$ cat src/rtl/calc_sequencer.sv
// calc_sequencer: control FSM for the switch-driven calculator.
// Collects operand A, an operator and operand B (one confirm press each),
// starts the shared ALU with a start/done handshake, waits a bounded time
// and holds the result for display.
// Ports:
//   clk, reset          clock, synchronous active-low reset
//   sw, op_sw           operand / operator switches
//   confirm, cancel     debounced level buttons (edge-detected here)
//   alu_a/b/op/start    operands, operator and start pulse to the ALU
//   alu_done/result/err ALU completion strobe, result and error flag
//   result, result_valid, error   held display result and status flags
//   state_dbg           current state encoding for LEDs
module calc_sequencer #(
    parameter int unsigned WIDTH   = 4,
    parameter int unsigned RES_W   = 8,
    parameter int unsigned TIMEOUT = 64
) (
    input  logic             clk,
    input  logic             reset,
    input  logic [WIDTH-1:0] sw,
    input  logic [1:0]       op_sw,
    input  logic             confirm,
    input  logic             cancel,
    output logic [WIDTH-1:0] alu_a,
    output logic [WIDTH-1:0] alu_b,
    output logic [1:0]       alu_op,
    output logic             alu_start,
    input  logic             alu_done,
    input  logic [RES_W-1:0] alu_result,
    input  logic             alu_err,
    output logic [RES_W-1:0] result,
    output logic             result_valid,
    output logic             error,
    output logic [2:0]       state_dbg
);

    localparam int unsigned CNT_W = (TIMEOUT > 1) ? $clog2(TIMEOUT) : 1;

    typedef enum logic [2:0] {
        IDLE_A = 3'd0,
        GET_OP = 3'd1,
        GET_B  = 3'd2,
        START  = 3'd3,
        WAIT   = 3'd4,
        SHOW   = 3'd5
    } state_t;

    state_t             r_state,        w_nxt_state;
    logic [WIDTH-1:0]   r_alu_a,        w_nxt_alu_a;
    logic [WIDTH-1:0]   r_alu_b,        w_nxt_alu_b;
    logic [1:0]         r_alu_op,       w_nxt_alu_op;
    logic               r_alu_start,    w_nxt_alu_start;
    logic [RES_W-1:0]   r_result,       w_nxt_result;
    logic               r_result_valid, w_nxt_result_valid;
    logic               r_error,        w_nxt_error;
    logic [CNT_W-1:0]   r_cnt,          w_nxt_cnt;
    logic               r_confirm_q;
    logic               r_cancel_q;
    logic               w_conf_evt;
    logic               w_cancel_evt;

    // Rising-edge events: one per press regardless of hold length
    assign w_conf_evt   = confirm & ~r_confirm_q;
    assign w_cancel_evt = cancel  & ~r_cancel_q;

    // State and data registers; edge history tracks the buttons even in reset
    // so a button held through reset does not fire on release
    always_ff @(posedge clk) begin
        r_confirm_q <= confirm;
        r_cancel_q  <= cancel;
        if (!reset) begin
            r_state        <= IDLE_A;
            r_alu_a        <= '0;
            r_alu_b        <= '0;
            r_alu_op       <= '0;
            r_alu_start    <= 1'b0;
            r_result       <= '0;
            r_result_valid <= 1'b0;
            r_error        <= 1'b0;
            r_cnt          <= '0;
        end else begin
            r_state        <= w_nxt_state;
            r_alu_a        <= w_nxt_alu_a;
            r_alu_b        <= w_nxt_alu_b;
            r_alu_op       <= w_nxt_alu_op;
            r_alu_start    <= w_nxt_alu_start;
            r_result       <= w_nxt_result;
            r_result_valid <= w_nxt_result_valid;
            r_error        <= w_nxt_error;
            r_cnt          <= w_nxt_cnt;
        end
    end

    // Next-state and next-output logic
    always_comb begin
        w_nxt_state        = r_state;
        w_nxt_alu_a        = r_alu_a;
        w_nxt_alu_b        = r_alu_b;
        w_nxt_alu_op       = r_alu_op;
        w_nxt_alu_start    = 1'b0;
        w_nxt_result       = r_result;
        w_nxt_result_valid = r_result_valid;
        w_nxt_error        = r_error;
        w_nxt_cnt          = r_cnt;

        case (r_state)
            IDLE_A, GET_OP, GET_B: begin
                if (w_cancel_evt) begin
                    w_nxt_state  = IDLE_A;
                    w_nxt_alu_a  = '0;
                    w_nxt_alu_b  = '0;
                    w_nxt_alu_op = '0;
                end else if (w_conf_evt) begin
                    if (r_state == IDLE_A) begin
                        w_nxt_alu_a        = sw;
                        w_nxt_result_valid = 1'b0;
                        w_nxt_error        = 1'b0;
                        w_nxt_state        = GET_OP;
                    end else if (r_state == GET_OP) begin
                        w_nxt_alu_op = op_sw;
                        w_nxt_state  = GET_B;
                    end else begin
                        // alu_start is registered, so it rises together with START
                        w_nxt_alu_b     = sw;
                        w_nxt_alu_start = 1'b1;
                        w_nxt_state     = START;
                    end
                end
            end
            START: begin
                w_nxt_cnt   = '0;
                w_nxt_state = WAIT;
            end
            WAIT: begin
                // Completion wins over a timeout in the same cycle
                if (alu_done) begin
                    w_nxt_result       = alu_result;
                    w_nxt_error        = alu_err;
                    w_nxt_result_valid = ~alu_err;
                    w_nxt_state        = SHOW;
                end else if (r_cnt == CNT_W'(TIMEOUT - 1)) begin
                    w_nxt_error        = 1'b1;
                    w_nxt_result_valid = 1'b0;
                    w_nxt_state        = SHOW;
                end else begin
                    w_nxt_cnt = r_cnt + CNT_W'(1);
                end
            end
            SHOW: begin
                if (w_cancel_evt) begin
                    w_nxt_result       = '0;
                    w_nxt_result_valid = 1'b0;
                    w_nxt_error        = 1'b0;
                    w_nxt_state        = IDLE_A;
                end else if (w_conf_evt) begin
                    // Chained calculation: this press supplies the new operand A
                    w_nxt_alu_a        = sw;
                    w_nxt_result_valid = 1'b0;
                    w_nxt_error        = 1'b0;
                    w_nxt_state        = GET_OP;
                end
            end
            default: begin
                w_nxt_state = IDLE_A;
            end
        endcase
    end

    assign alu_a        = r_alu_a;
    assign alu_b        = r_alu_b;
    assign alu_op       = r_alu_op;
    assign alu_start    = r_alu_start;
    assign result       = r_result;
    assign result_valid = r_result_valid;
    assign error        = r_error;
    assign state_dbg    = 3'(r_state);

endmodule
$ cat config.mk
export PLATFORM = ihp-sg13g2
export DESIGN_NAME = calc_sequencer
export DESIGN_NICKNAME = d
export VERILOG_FILES = /design/src/rtl/calc_sequencer.sv
export SDC_FILE = /design/constraint.sdc
export NUM_CORES = 1
export LEC_CHECK = 0
export BUFFER_PORTS_ARGS = -buffer_cell sg13g2_buf_2
export CORE_MARGIN = 35
export CORE_UTILIZATION = 29
export DETAILED_ROUTE_END_ITERATION = 8
export GPL_ROUTABILITY_DRIVEN = 0
export HOLD_SLACK_MARGIN = 0.1
export SLEW_MARGIN = 20
export SYNTH_ARGS = -nofsm -noshare
export SYNTH_HDL_FRONTEND = slang
export SYNTH_SLANG_ARGS = --single-unit
$ cat constraint.sdc
create_clock -name clk -period 1.14 [get_ports clk]
set_input_delay 0.057 -clock clk [delete_from_list [all_inputs] [get_ports clk]]
set_output_delay 0.057 -clock clk [all_outputs]
set_load 0.1 [all_outputs]
### Word-level counts from Yosys, hierarchy flattened

Index checks and enable logic that the tools add are counted.

* register bits after elaboration: 32
* bits of input ports: 20
* logic and storage cells: 98

* add/sub/neg operators: 1
* equality and inequality tests: 21
* muxes and demuxes: 41
* bitwise operators: 8
* reduce and logical (&&, ||, !) cells: 16

Operators with widths (number)
* 4-bit 2-to-1 mux: 9
* 2-bit inequality test (second input constant): 11
* 3-bit 2-to-1 mux: 6
* 8-bit 2-to-1 mux: 2
* 8-bit one-hot mux with 2 select lines: 1
* 6-bit 2-to-1 mux: 2
* 3-bit inequality test (second input constant): 4
* 3-bit one-hot mux with 4 select lines: 1
* 6-bit one-hot mux with 2 select lines: 1
* 1-bit 2-to-1 mux: 11
* 2-bit 2-to-1 mux: 5
* 2-bit nonzero test: 5
* 3-bit AND reduction: 3
* 4-bit one-hot mux with 2 select lines: 1
* 4-bit AND reduction: 2
* 6-bit by 1-bit adder with 6-bit output (second input constant): 1
* 3-bit by 2-bit equality test with 1-bit output (second input constant): 2
* 3-bit equality test (second input constant): 2
* 6-bit equality test (second input constant): 1
* 1-bit NOT: 6
* 1-bit one-hot mux with 3 select lines: 2
* 6-bit AND reduction: 1
* 5-bit AND reduction: 1
* 5-bit OR reduction: 1
* other kinds (5): 6

### Logic depth before layout (Yosys ltp)

Gate-level depths: netlist (run 1).

* depth in word-level cells: 6
* gate-level depth with buffers: 7

### Worst setup path after synthesis (run 1)

OpenSTA, ideal clock, no wires.

* path type: register to register
* start: reg r_state[2] (netlist: state_dbg[2])
* end: reg r_result[0] (netlist: result[0])
* library setup time: 0.125 ns
* arrival: 1.264 ns
* setup slack: -0.250 ns
* cell stages (with the launch flop): 8
* buffers on the path: 2
* period minus slack after synthesis: 1.390 ns
* cells stage by stage: dfrbpq_1 -> nor2b_2 -> and2_1 -> buf_8 -> and2_1 -> buf_2 -> a22oi_1 -> nor2_1

* cells in the longest elaborated chain, start to end: 3
* elaborated cells between the ends (all ways): 7
* those cells by class: 4 x eq/ne; 1 x mux; 2 x reduce/logical

RTL lines
* start: declaration: RTL line 48 `state_t r_state, w_nxt_state;`
* start signal: assignment: RTL line 82 `r_state <= w_nxt_state;`
* 3-bit equality test: RTL line 106 `case (r_state)`
* 2-bit inequality test (no source line) / 2-bit nonzero test (equally long branches)
* 3-bit AND reduction (no source line)
* end signal: assignment: RTL line 87 `r_result <= w_nxt_result;`
* end: declaration: RTL line 53 `logic [RES_W-1:0] r_result, w_nxt_result;`

Parallel ways exist; a longest one is shown, timed or not.
A chain may end at the register's enable or synchronous reset.

### Worst setup path after layout (run 1)

* start: reg r_cancel_q
* end: reg r_result[2] (netlist: result[2])

* cells in the longest elaborated chain, start to end: 4

RTL lines
* start: declaration: RTL line 58 `logic r_cancel_q;`
* start signal: assignment: RTL line 70 `r_cancel_q <= cancel;`
* 1-bit NOT: RTL line 64 `assign w_cancel_evt = cancel & ~r_cancel_q;`
* 1-bit bitwise AND: RTL line 64
* 2-bit inequality test (no source line)
* 3-bit AND reduction (no source line)

Every way passes these cells.

==> results of run 1 <==
[sequential cells by signal, indices dropped and copies added (netlist names)]
signal / flops
alu_a: 4
alu_op: 2
error: 1
alu_start: 1
alu_b: 4
result: 8
r_cnt: 6
r_confirm_q: 1
result_valid: 1
state_dbg: 3
r_cancel_q: 1
[synth_stat cells]
master | n | share of area (%)
nor4_1 | 1 | 0.37
a221oi_1 | 3 | 1.5
a21oi_1 | 13 | 4.0
a21oi_2 | 2 | 0.98
nand2_2 | 2 | 0.74
mux2_1 | 8 | 4.9
nand2b_1 | 7 | 2.1
buf_8 | 1 | 0.80
buf_1 | 2 | 0.49
and2_2 | 2 | 0.74
nor3_1 | 3 | 0.92
nand4_1 | 5 | 1.8
nand2b_2 | 1 | 0.49
nor2b_2 | 2 | 0.86
and3_1 | 2 | 0.86
inv_1 | 7 | 1.3
a21o_2 | 1 | 0.49
nor2b_1 | 4 | 1.2
nor2_1 | 17 | 4.2
tiehi | 1 | 0.25
nand3_1 | 7 | 2.1
nand2_1 | 11 | 2.7
and3_2 | 1 | 0.43
buf_2 | 2 | 0.61
dfrbpq_1 | 32 | 53
and2_1 | 14 | 4.3
o21ai_1 | 7 | 2.1
a21o_1 | 1 | 0.43
or3_1 | 1 | 0.43
a22oi_1 | 9 | 3.3
buf_4 | 3 | 1.5
[power groups by stage]
stage	sequential, W	clock, W	combinational (W)
finish	0.00155	0.000644	0.000260
global route	0.00155	0.000720	0.000280
CTS	0.00155	0.000668	0.000259
detailed placement	0.00157	0	0.000225
global placement	0.00157	0	0.000225
floorplan	0.00164	0	0.0000915
[cells in the final DEF (no fill, tap or decap), drive strengths merged, types with 2 or more instances in the layout]
| cell | count |
|---|---|
| nor2b | 6 |
| and3 | 3 |
| nand3 | 7 |
| a21oi | 15 |
| inv | 7 |
| a221oi | 3 |
| buf | 79 |
| o21ai | 7 |
| tiehi | 32 |
| nand2b | 8 |
| nor3 | 3 |
| nand4 | 5 |
| dlygate4sd3 | 16 |
| nor2 | 17 |
| a22oi | 9 |
| nand2 | 13 |
| and2 | 16 |
| a21o | 2 |
| mux2 | 8 |
| dfrbpq | 32 |
[worst paths after layout]
path / slack [ns] / startpoint / to / cells past startpoint
hold reg to reg: 0.30 / r_cnt[5] / r_cnt[5] / 2
setup / recovery: 0.08 / r_cancel_q / result[2] / 7
hold / removal: 0.12 / alu_done / result_valid / 4
setup reg to reg: 0.08 / r_cancel_q / result[2] / 7
[timing repair]
item	4_1_cts	5_1_grt
setup buffers	0	0
endpoints found under the hold margin	20	0
setup endpoints to repair	0	12
hold buffers	16	0
resized for setup	0	5
[cell type report]
class,count,area (um2)
inverters,7,38.1
flip-flops and latches,32,1570
fillers,596,5440
tie cells,32,232
repair buffers,79,798
clock buffers,16,181
multi-input cells,124,1260
[stage by stage]
stage	hold slack, ns	setup WS [ns]	setup TNS, ns	power, W
6_report	0.122	0.0809	0	0.00246
2_1_floorplan	0.0892	-0.0379	-0.331	0.00173
3_3_place_gp	0.157	0.0888	0	0.00180
5_1_grt	0.123	0.00189	0	0.00255
3_5_place_dp	0.158	0.0847	0	0.00180
4_1_cts	0.112	0.0636	0	0.00248
[routing by layer]
layer | wire (um) | GRT usage (%) | vias up
Metal1 | - | - | 818
Metal2 | 3470 | 7.53 | 628
Metal3 | 3320 | 5.83 | 10
Metal4 | 79 | 0 | 0
Metal5 | 0 | 0 | -
[critical path: stages, from the launching register on]
cell and delay [ns]:
dfrbpq_1 0.19, nand2b_2 0.14, buf_1 0.12, nor2_1 0.10, o21ai_1 0.08, buf_2 0.13
a22oi_1 0.12, nor2_1 0.06
[logic make-up after synthesis]
logic type,count (synthesis)
AO/OA/AOI/OAI,36
multiplexers,8
other,1
buffers and inverters,15
flip-flops,32
AND/OR/NAND/NOR,80
==> reports/qor.yml, run 1 <==
drc: 0
initial_utilization_pct: 31.0
synth_compound_area_share_pct: 12.8
worstPathRequired_ns: 1.25
seqPwrFrac_pct: 63.2
p_comb_share_pct: 10.6
die-area_mm2: 0.0292
drv_fanout: 0
cts_tree: "built"
cts_max_level: 3
numCtsBuffers: 9
tightestPinTransition_ns: 0.229
final-max-slew-violation-count: 0
n_antenna_cell: 0
antenna_found_initial: 0
synth-xor-area-share_pct: 0
syn_area_per_cell_um2: 17.2
rsz0062_at_grt: "no"
portBuffers: 43
dp_hpwl_um: 5380
ys_types: 31
synth_seq_cells: 32
grt_usage_pct: 3.30
synthSimpleGateAreaFrac_pct: 24.4
arrival_ns: 1.17
hold_viol: 0
drt_iter0_markers: 67
switchingPower_w: 0.000450
sw_frac_of_total_pct: 18.3
slew_headroom_pct: 90.9
synthesis.area_mm2: 0.00296
end_kind: "register"
clkTransAtPathRegs_ns: 0.04
critPathKind: "reg -> reg"
antenna_left: 0
die_h_um: 171
grt-ovfl-total: 0
grt_start_max_net_pins: 9
setup_viol: 0
p_leak_nw: 361
power.density_mw_per_mm2: 602
first_pass_iters: 4
status: "completed"
die_w_um: 171
synthMuxAreaShare_pct: 4.91
p_int_w: 0.00201
cp_max_fo: 8
place_inst: 258
fin_util_pct: 42.9
final_cell_area_mm2: 0.00409
tapCellCount: 0
cts_buffer_depth: 2
min_path_type: "in -> reg"
fin_cells: 290
drt-total-wl_um: 6870
clkPwrFrac_pct: 26.2
cts.sinks: 32
core_mm2: 0.00953
ctsRootBufferMaster: "buf_4"
syn_to_final_growth_pct: 38.2
vdd_ir_drop_max_v: 0.00364
wire_per_inst_um: 23.7
grt_pass1_wl_um: 10300
drive_gt1_share_pct: 24.5
placed_cell_area_mm2: 0.00362
synth_cells: 172
synth_comb_area_leader: "simple AND/OR/NAND/NOR gates"
fin_crit_ns: 1.06
layout.nets: 305
max-cap-violations: 0
finalCritPeriodShare_pct: 92.9
design.portCount: 44
yosysSeqAreaShare_pct: 53.0
vias: 1456
ys.warnings.count: 1
grt_pass1_vias: 1556
skew_ns: 0.00790
startpoint_type: "register"
viasPerCell: 5.02
row_count: 25
fmax_ghz: 0.944
clk_latency_ns: 0.23
(Power assumes the default switching activity.)
==> run 2: changes to the inputs <==
--- a/config.mk
+++ b/config.mk
@@ -7,10 +7,11 @@
 export LEC_CHECK = 0
 export BUFFER_PORTS_ARGS = -buffer_cell sg13g2_buf_2
 export CORE_MARGIN = 35
-export CORE_UTILIZATION = 29
+export CORE_UTILIZATION = 50
 export DETAILED_ROUTE_END_ITERATION = 8
 export GPL_ROUTABILITY_DRIVEN = 0
 export HOLD_SLACK_MARGIN = 0.1
+export PLACE_DENSITY = 0.76
 export SLEW_MARGIN = 20
 export SYNTH_ARGS = -nofsm -noshare
 export SYNTH_HDL_FRONTEND = slang
==> run 2 against run 1 <==
Against the previous run:
- hold slack better by 0.052 ns
- flip-flop and latch count is the same
- clock-buffer cell count stayed put
==> reports/qor.yml, run 2 (same netlist as run 1, synthesis figures left out) <==
rr_worst_depth: 5  # -2
grt_pass1_wl_um: 9850  # -4.4%
portBuffers: 43  # unchanged
cts_tree: "built"
fmax_ghz: 0.921  # -2.5%
worstPathRequired_ns: 1.23  # -0.02 ns
drc: 0  # unchanged
power.density_mw_per_mm2: 602  # +0.14%
vias: 1481  # +1.7%
dp_hpwl_um: 4990  # -7.4%
die_w_um: 147  # -14%
n_antenna_cell: 0  # unchanged
setup_viol: 0  # unchanged
grt_start_max_net_pins: 9  # unchanged
skew_ns: 0.00768  # -0.000220 ns
dr_wl_metal3_um: 2820  # -15%
status: "completed"
tightestPinTransition_ns: 0.232  # +0.00317 ns
rsz0062_at_grt: "no"
largest_reg_flops: 8  # unchanged
viasPerCell: 5.18  # +3.1%
cts_buffer_depth: 2  # unchanged
clk_latency_ns: 0.22  # about the same
mostFrequentLayoutCells: "buf_2 (47), tiehi (32), dfrbpq_1 (29)"
startpoint_type: "register"
placed_cell_area_mm2: 0.00358  # -1.2%
syn_to_final_growth_pct: 37.2
finalCritPeriodShare_pct: 95.2  # +2.3 points
fin_cells: 286  # -1.4%
drive_gt1_share_pct: 24.8  # +0.34 points
die-area_mm2: 0.0216  # -26%
antenna_left: 0  # unchanged
drv_fanout: 0  # unchanged
cp_max_fo: 8  # unchanged
core_mm2: 0.00552  # -42%
row_count: 19  # -24%
min_path_cells: 4  # unchanged
tns_ns: 0  # unchanged
drt_iter0_markers: 56  # -16%
arrival_ns: 1.18  # about the same
final_common_cell: "buf_2"
min_path_type: "in -> reg"
final_cell_area_mm2: 0.00406  # -0.71%
slew_headroom_pct: 90.8  # -0.13 points
first_pass_iters: 4  # unchanged
clkTransAtPathRegs_ns: 0.04  # about the same
fin_crit_ns: 1.09  # +0.0266 ns
numCtsBuffers: 9  # unchanged
initial_utilization_pct: 53.6  # +23 points
critPathKind: "reg -> reg"
place_inst: 252  # -2.3%
wire_per_inst_um: 22.4  # -5.5%
grt_usage_pct: 4.11  # +0.81 points
final-max-slew-violation-count: 0  # unchanged
cts_max_level: 3  # unchanged
design.portCount: 44  # unchanged
p_leak_nw: 112  # -69%
die_h_um: 147  # -14%
grt_pass1_vias: 1573  # +1.1%
cts.sinks: 32  # unchanged
hold_viol: 0  # unchanged
antenna_found_initial: 0  # unchanged
metal2_length_um: 3510  # +0.98%
drt-total-wl_um: 6410  # -6.8%
vdd_ir_drop_max_v: 0.00379  # +4.2%
ctsRootBufferMaster: "buf_4"
max-cap-violations: 0  # unchanged
end_kind: "register"
highest_layer: "Metal4"
layout.nets: 301  # -1.3%
dr_wl_metal4_um: 80  # +1.3%
tapCellCount: 0  # unchanged
grt-ovfl-total: 0  # unchanged
-- run 2: cell count changes in the layout (fill, tap and decap cells not counted), sizes merged --
cell and delta:
dlygate4sd3 +1, buf -5
-- run 2: critical path: stages (launching register included) --
cell      delay [ns]
dfrbpq_2        0.22
nor2b_2         0.13
and2_1          0.18
and2_1          0.23
a22oi_1         0.11
nor2_1          0.08
-- run 2: power breakdown --
group	internal (W)	switching [W]	total, W
Combinational	0.000106	0.000152	0.000258
Sequential	0.00155	0.00000896	0.00155
Clock	0.000357	0.000274	0.000632
Total	0.00201	0.000436	0.00244
-- run 2: final cells by class --
type | count | area, um2
Inverter | 7 | 38.1
Timing Repair Buffer | 75 | 784
Tie cell | 32 | 232
Sequential cell | 32 | 1570
Multi-Input combinational cell | 124 | 1250
Clock buffer | 16 | 181
Fill cell | 276 | 1460
-- run 2: per-layer routing --
metal / up-vias / global-route usage [%]
Metal5: - / 0
Metal4: 0 / 0
Metal3: 23 / 6.90
Metal2: 643 / 9.84
Metal1: 815 / -
-- run 2: final timing paths --
| check | startpoint | to | slack, ns |
|---|---|---|---|
| worst max-delay path | state_dbg[2] | result[5] | 0.05 |
| worst min-delay path | op_sw[0] | alu_op[0] | 0.17 |
| worst max register to register | state_dbg[2] | result[5] | 0.05 |
| worst min register to register | r_cnt[5] | r_cnt[5] | 0.30 |
-- run 2: stage by stage --
step	power [W]	worst slack [ns]	hold slack, ns	utilization, %
finish	0.00244	0.0543	0.174	73.6
global route	0.00252	0.000181	0.176	73.6
CTS	0.00246	0.00950	0.168	73.3
detailed placement	0.00179	0.0349	0.161	64.9
global placement	0.00179	0.0847	0.155	64.9
floorplan	0.00173	-0.0379	0.0892	-
-- run 2: what timing repair did --
action | 4_1_cts | 5_1_grt
setup endpoints to repair | 0 | 16
setup buffers | 0 | 1
gates resized for setup | 0 | 3
hold buffers | 17 | 0
hold endpoints to repair | 22 | 0
==> run 3: changes to the inputs <==
--- a/config.mk
+++ b/config.mk
@@ -7,11 +7,11 @@
 export LEC_CHECK = 0
 export BUFFER_PORTS_ARGS = -buffer_cell sg13g2_buf_2
 export CORE_MARGIN = 35
-export CORE_UTILIZATION = 50
+export CORE_UTILIZATION = 48
 export DETAILED_ROUTE_END_ITERATION = 8
 export GPL_ROUTABILITY_DRIVEN = 0
 export HOLD_SLACK_MARGIN = 0.1
-export PLACE_DENSITY = 0.76
+export PLACE_DENSITY = 0.77
 export SLEW_MARGIN = 20
 export SYNTH_ARGS = -nofsm -noshare
 export SYNTH_HDL_FRONTEND = slang
==> constraint.sdc (replaced) <==
create_clock -name clk -period 0.94 [get_ports clk]
set_input_delay 0.047 -clock clk [delete_from_list [all_inputs] [get_ports clk]]
set_output_delay 0.047 -clock clk [all_outputs]
set_load 0.1 [all_outputs]
==> run 3 against run 2 <==
Against the previous run:
- the run now ends with setup timing unresolved
- critical path type unchanged
- critical endpoint is now error
- utilization is 0.37 points higher
- largest cell class unchanged
- non-clock buffer count up 30
- wire length up 12%
- register-to-register slack worse by 0.10 ns
- hold slack lost 0.011 ns
==> reports/qor.yml, run 3 (same netlist as run 1, synthesis figures left out) <==
vdd_ir_drop_max_v: 0.00518  # +37%
max-cap-violations: 0  # unchanged
min_to: "alu_op[1]"
r2r_setup_slack_ns: -0.05  # -0.10 ns
grt_pass1_wl_um: 10600  # +7.2%
largest_reg_flops: 8  # unchanged
skew_ns: 0.00622  # -0.00145 ns
arrival_ns: 1.09  # -0.09 ns
startpoint_type: "register"
core_mm2: 0.00591  # +7.2%
antenna_found_initial: 0  # unchanged
dr_wl_metal3_um: 2810  # -0.28%
wire_per_inst_um: 22.7  # +1.4%
rsz0062_at_grt: "yes"
hold_viol: 0  # unchanged
die-area_mm2: 0.0221  # +2.2%
metal2_length_um: 4090  # +17%
sw_frac_of_total_pct: 18.1  # +0.28 points
row_count: 20  # +1
portBuffers: 43  # unchanged
power.density_mw_per_mm2: 685  # +14%
mostFrequentLayoutCells: "buf_2 (56), buf_1 (37), tiehi (32)"
crit_start: "r_confirm_q"
initial_utilization_pct: 50.0  # -3.6 points
final_common_cell: "buf_2"
die_w_um: 148  # +1.1%
critPathKind: "reg -> reg"
clkPwrFrac_pct: 25.6  # -0.2 points
tns_ns: -0.302  # -0.302 ns
fin_util_pct: 73.9  # +0.37 points
end_kind: "register"
reg2reg_to: "error"
viasPerCell: 5.15  # -0.57%
n_antenna_cell: 0  # unchanged
cts_tree: "built"
seqPwrFrac_pct: 62.9  # -0.7 points
tapCellCount: 0  # unchanged
rr_worst_depth: 6  # +1
min-delay-start: "op_sw[1]"
vias: 1627  # +9.9%
finalCritPeriodShare_pct: 105  # +9.9 points
dr_wl_metal4_um: 231  # +190%
setup_slack_ns: -0.0480  # -0.102 ns
cts_buffer_depth: 2  # unchanged
worstPathRequired_ns: 1.04  # -0.19 ns
syn_to_final_growth_pct: 47.9
drt-total-wl_um: 7180  # +12%
drv_fanout: 0  # unchanged
cts.sinks: 32  # unchanged
slew_headroom_pct: 90.8  # about the same
switchingPower_w: 0.000542  # +24%
drive_gt1_share_pct: 30.7  # +5.9 points
cp_max_fo: 4  # -4
clk_latency_ns: 0.22  # about the same
grt_pass1_vias: 1633  # +3.8%
fmax_ghz: 1.01  # +9.9%
layout.nets: 331  # +10%
ctsRootBufferMaster: "buf_4"
min_path_type: "in -> reg"
clkTransAtPathRegs_ns: 0.04  # about the same
setup_viol: 13  # +13
first_pass_iters: 4  # unchanged
grt_start_max_net_pins: 9  # unchanged
dp_hpwl_um: 5230  # +4.8%
die_h_um: 148  # +1.1%
failed_checks: "setup timing"
design.portCount: 44  # unchanged
min_path_cells: 4  # unchanged
p_comb_share_pct: 11.5  # +0.9 points
tightestPinTransition_ns: 0.230  # -0.00121 ns
rr_startpoint: "r_confirm_q"
cts_max_level: 3  # unchanged
p_leak_nw: 126  # +12%
drt_iter0_markers: 78  # +39%
grt_usage_pct: 4.39  # +0.28 points
final-max-slew-violation-count: 0  # unchanged
antenna_left: 0  # unchanged
fin_crit_ns: 0.988  # -0.0977 ns
drc: 0  # unchanged
p_int_w: 0.00245  # +22%
grt-ovfl-total: 0  # unchanged
status: "finished with violations"
numCtsBuffers: 9  # unchanged
## run 3: changes by cell type in the layout (fill, tap and decap cells not counted), moves of 2 or more
cell	change
a21oi_1	-3
a21oi_2	+3
and2_1	-2
and2_2	+2
buf_1	+19
buf_2	+9
dfrbpq_1	-2
dfrbpq_2	+2
nand2_1	-4
nand2_2	+4
nor2_1	-2
nor2_2	+2
## run 3: how the worst max path moves through the flow
stage                     end  slack, ns  cells after the start
floorplan           result[0]      -0.23                      7
global placement     alu_a[0]     -0.003                      6
detailed placement   alu_a[3]      -0.02                      5
CTS                     error      -0.02                      6
global route         alu_b[1]      -0.11                      5
finish                  error      -0.05                      6
## run 3: worst max-delay path, cell delays in order (launching register included)
cell and delay, ns:
dfrbpq_1 0.18, nor2b_2 0.11, buf_8 0.11, nand2_2 0.05, a221oi_1 0.18, nand2_2 0.09, mux2_1 0.15
## run 3: final cells by class
class / instances / area (um2)
Fill cell: 277 / 1540
Sequential cell: 32 / 1580
Inverter: 7 / 43.5
Multi-Input combinational cell: 124 / 1300
Clock buffer: 16 / 181
Tie cell: 32 / 232
Timing Repair Buffer: 105 / 1040
## run 3: metrics by stage
step / worst slack [ns] / power (W) / instance area (um2) / cells / hold WS (ns)
6_report: -0.0480 / 0.00300 / 4370 / 316 / 0.163
2_1_floorplan: -0.234 / 0.00210 / 3220 / 203 / 0.0792
3_5_place_dp: -0.0164 / 0.00219 / 3770 / 272 / 0.149
3_3_place_gp: -0.00266 / 0.00218 / 3770 / 272 / 0.146
5_1_grt: -0.112 / 0.00310 / 4370 / 316 / 0.143
4_1_cts: -0.0212 / 0.00300 / 4280 / 309 / 0.150
## run 3: power by group through the flow
stage	sequential [W]	combinational [W]	clock [W]
floorplan	0.00199	0.000113	0
global placement	0.00190	0.000281	0
detailed placement	0.00191	0.000283	0
CTS	0.00188	0.000331	0.000789
global route	0.00189	0.000368	0.000845
finish	0.00189	0.000343	0.000767
## run 3: repair_timing
item | in CTS | in global routing
resized for setup | 5 | 15
endpoints found under the hold margin | 22 | 0
hold buffers | 17 | 0
setup buffers | 4 | 8
pin swaps | 6 | 20
setup endpoints to repair | 22 | 26
## run 3: metal layers
metal / GRT usage [%] / share of wire (%) / vias up
Metal1: - / - / 871
Metal2: 12.0 / 57 / 721
Metal3: 6.20 / 39 / 31
Metal4: 0 / 3.2 / 4
Metal5: 0 / 0.61 / -
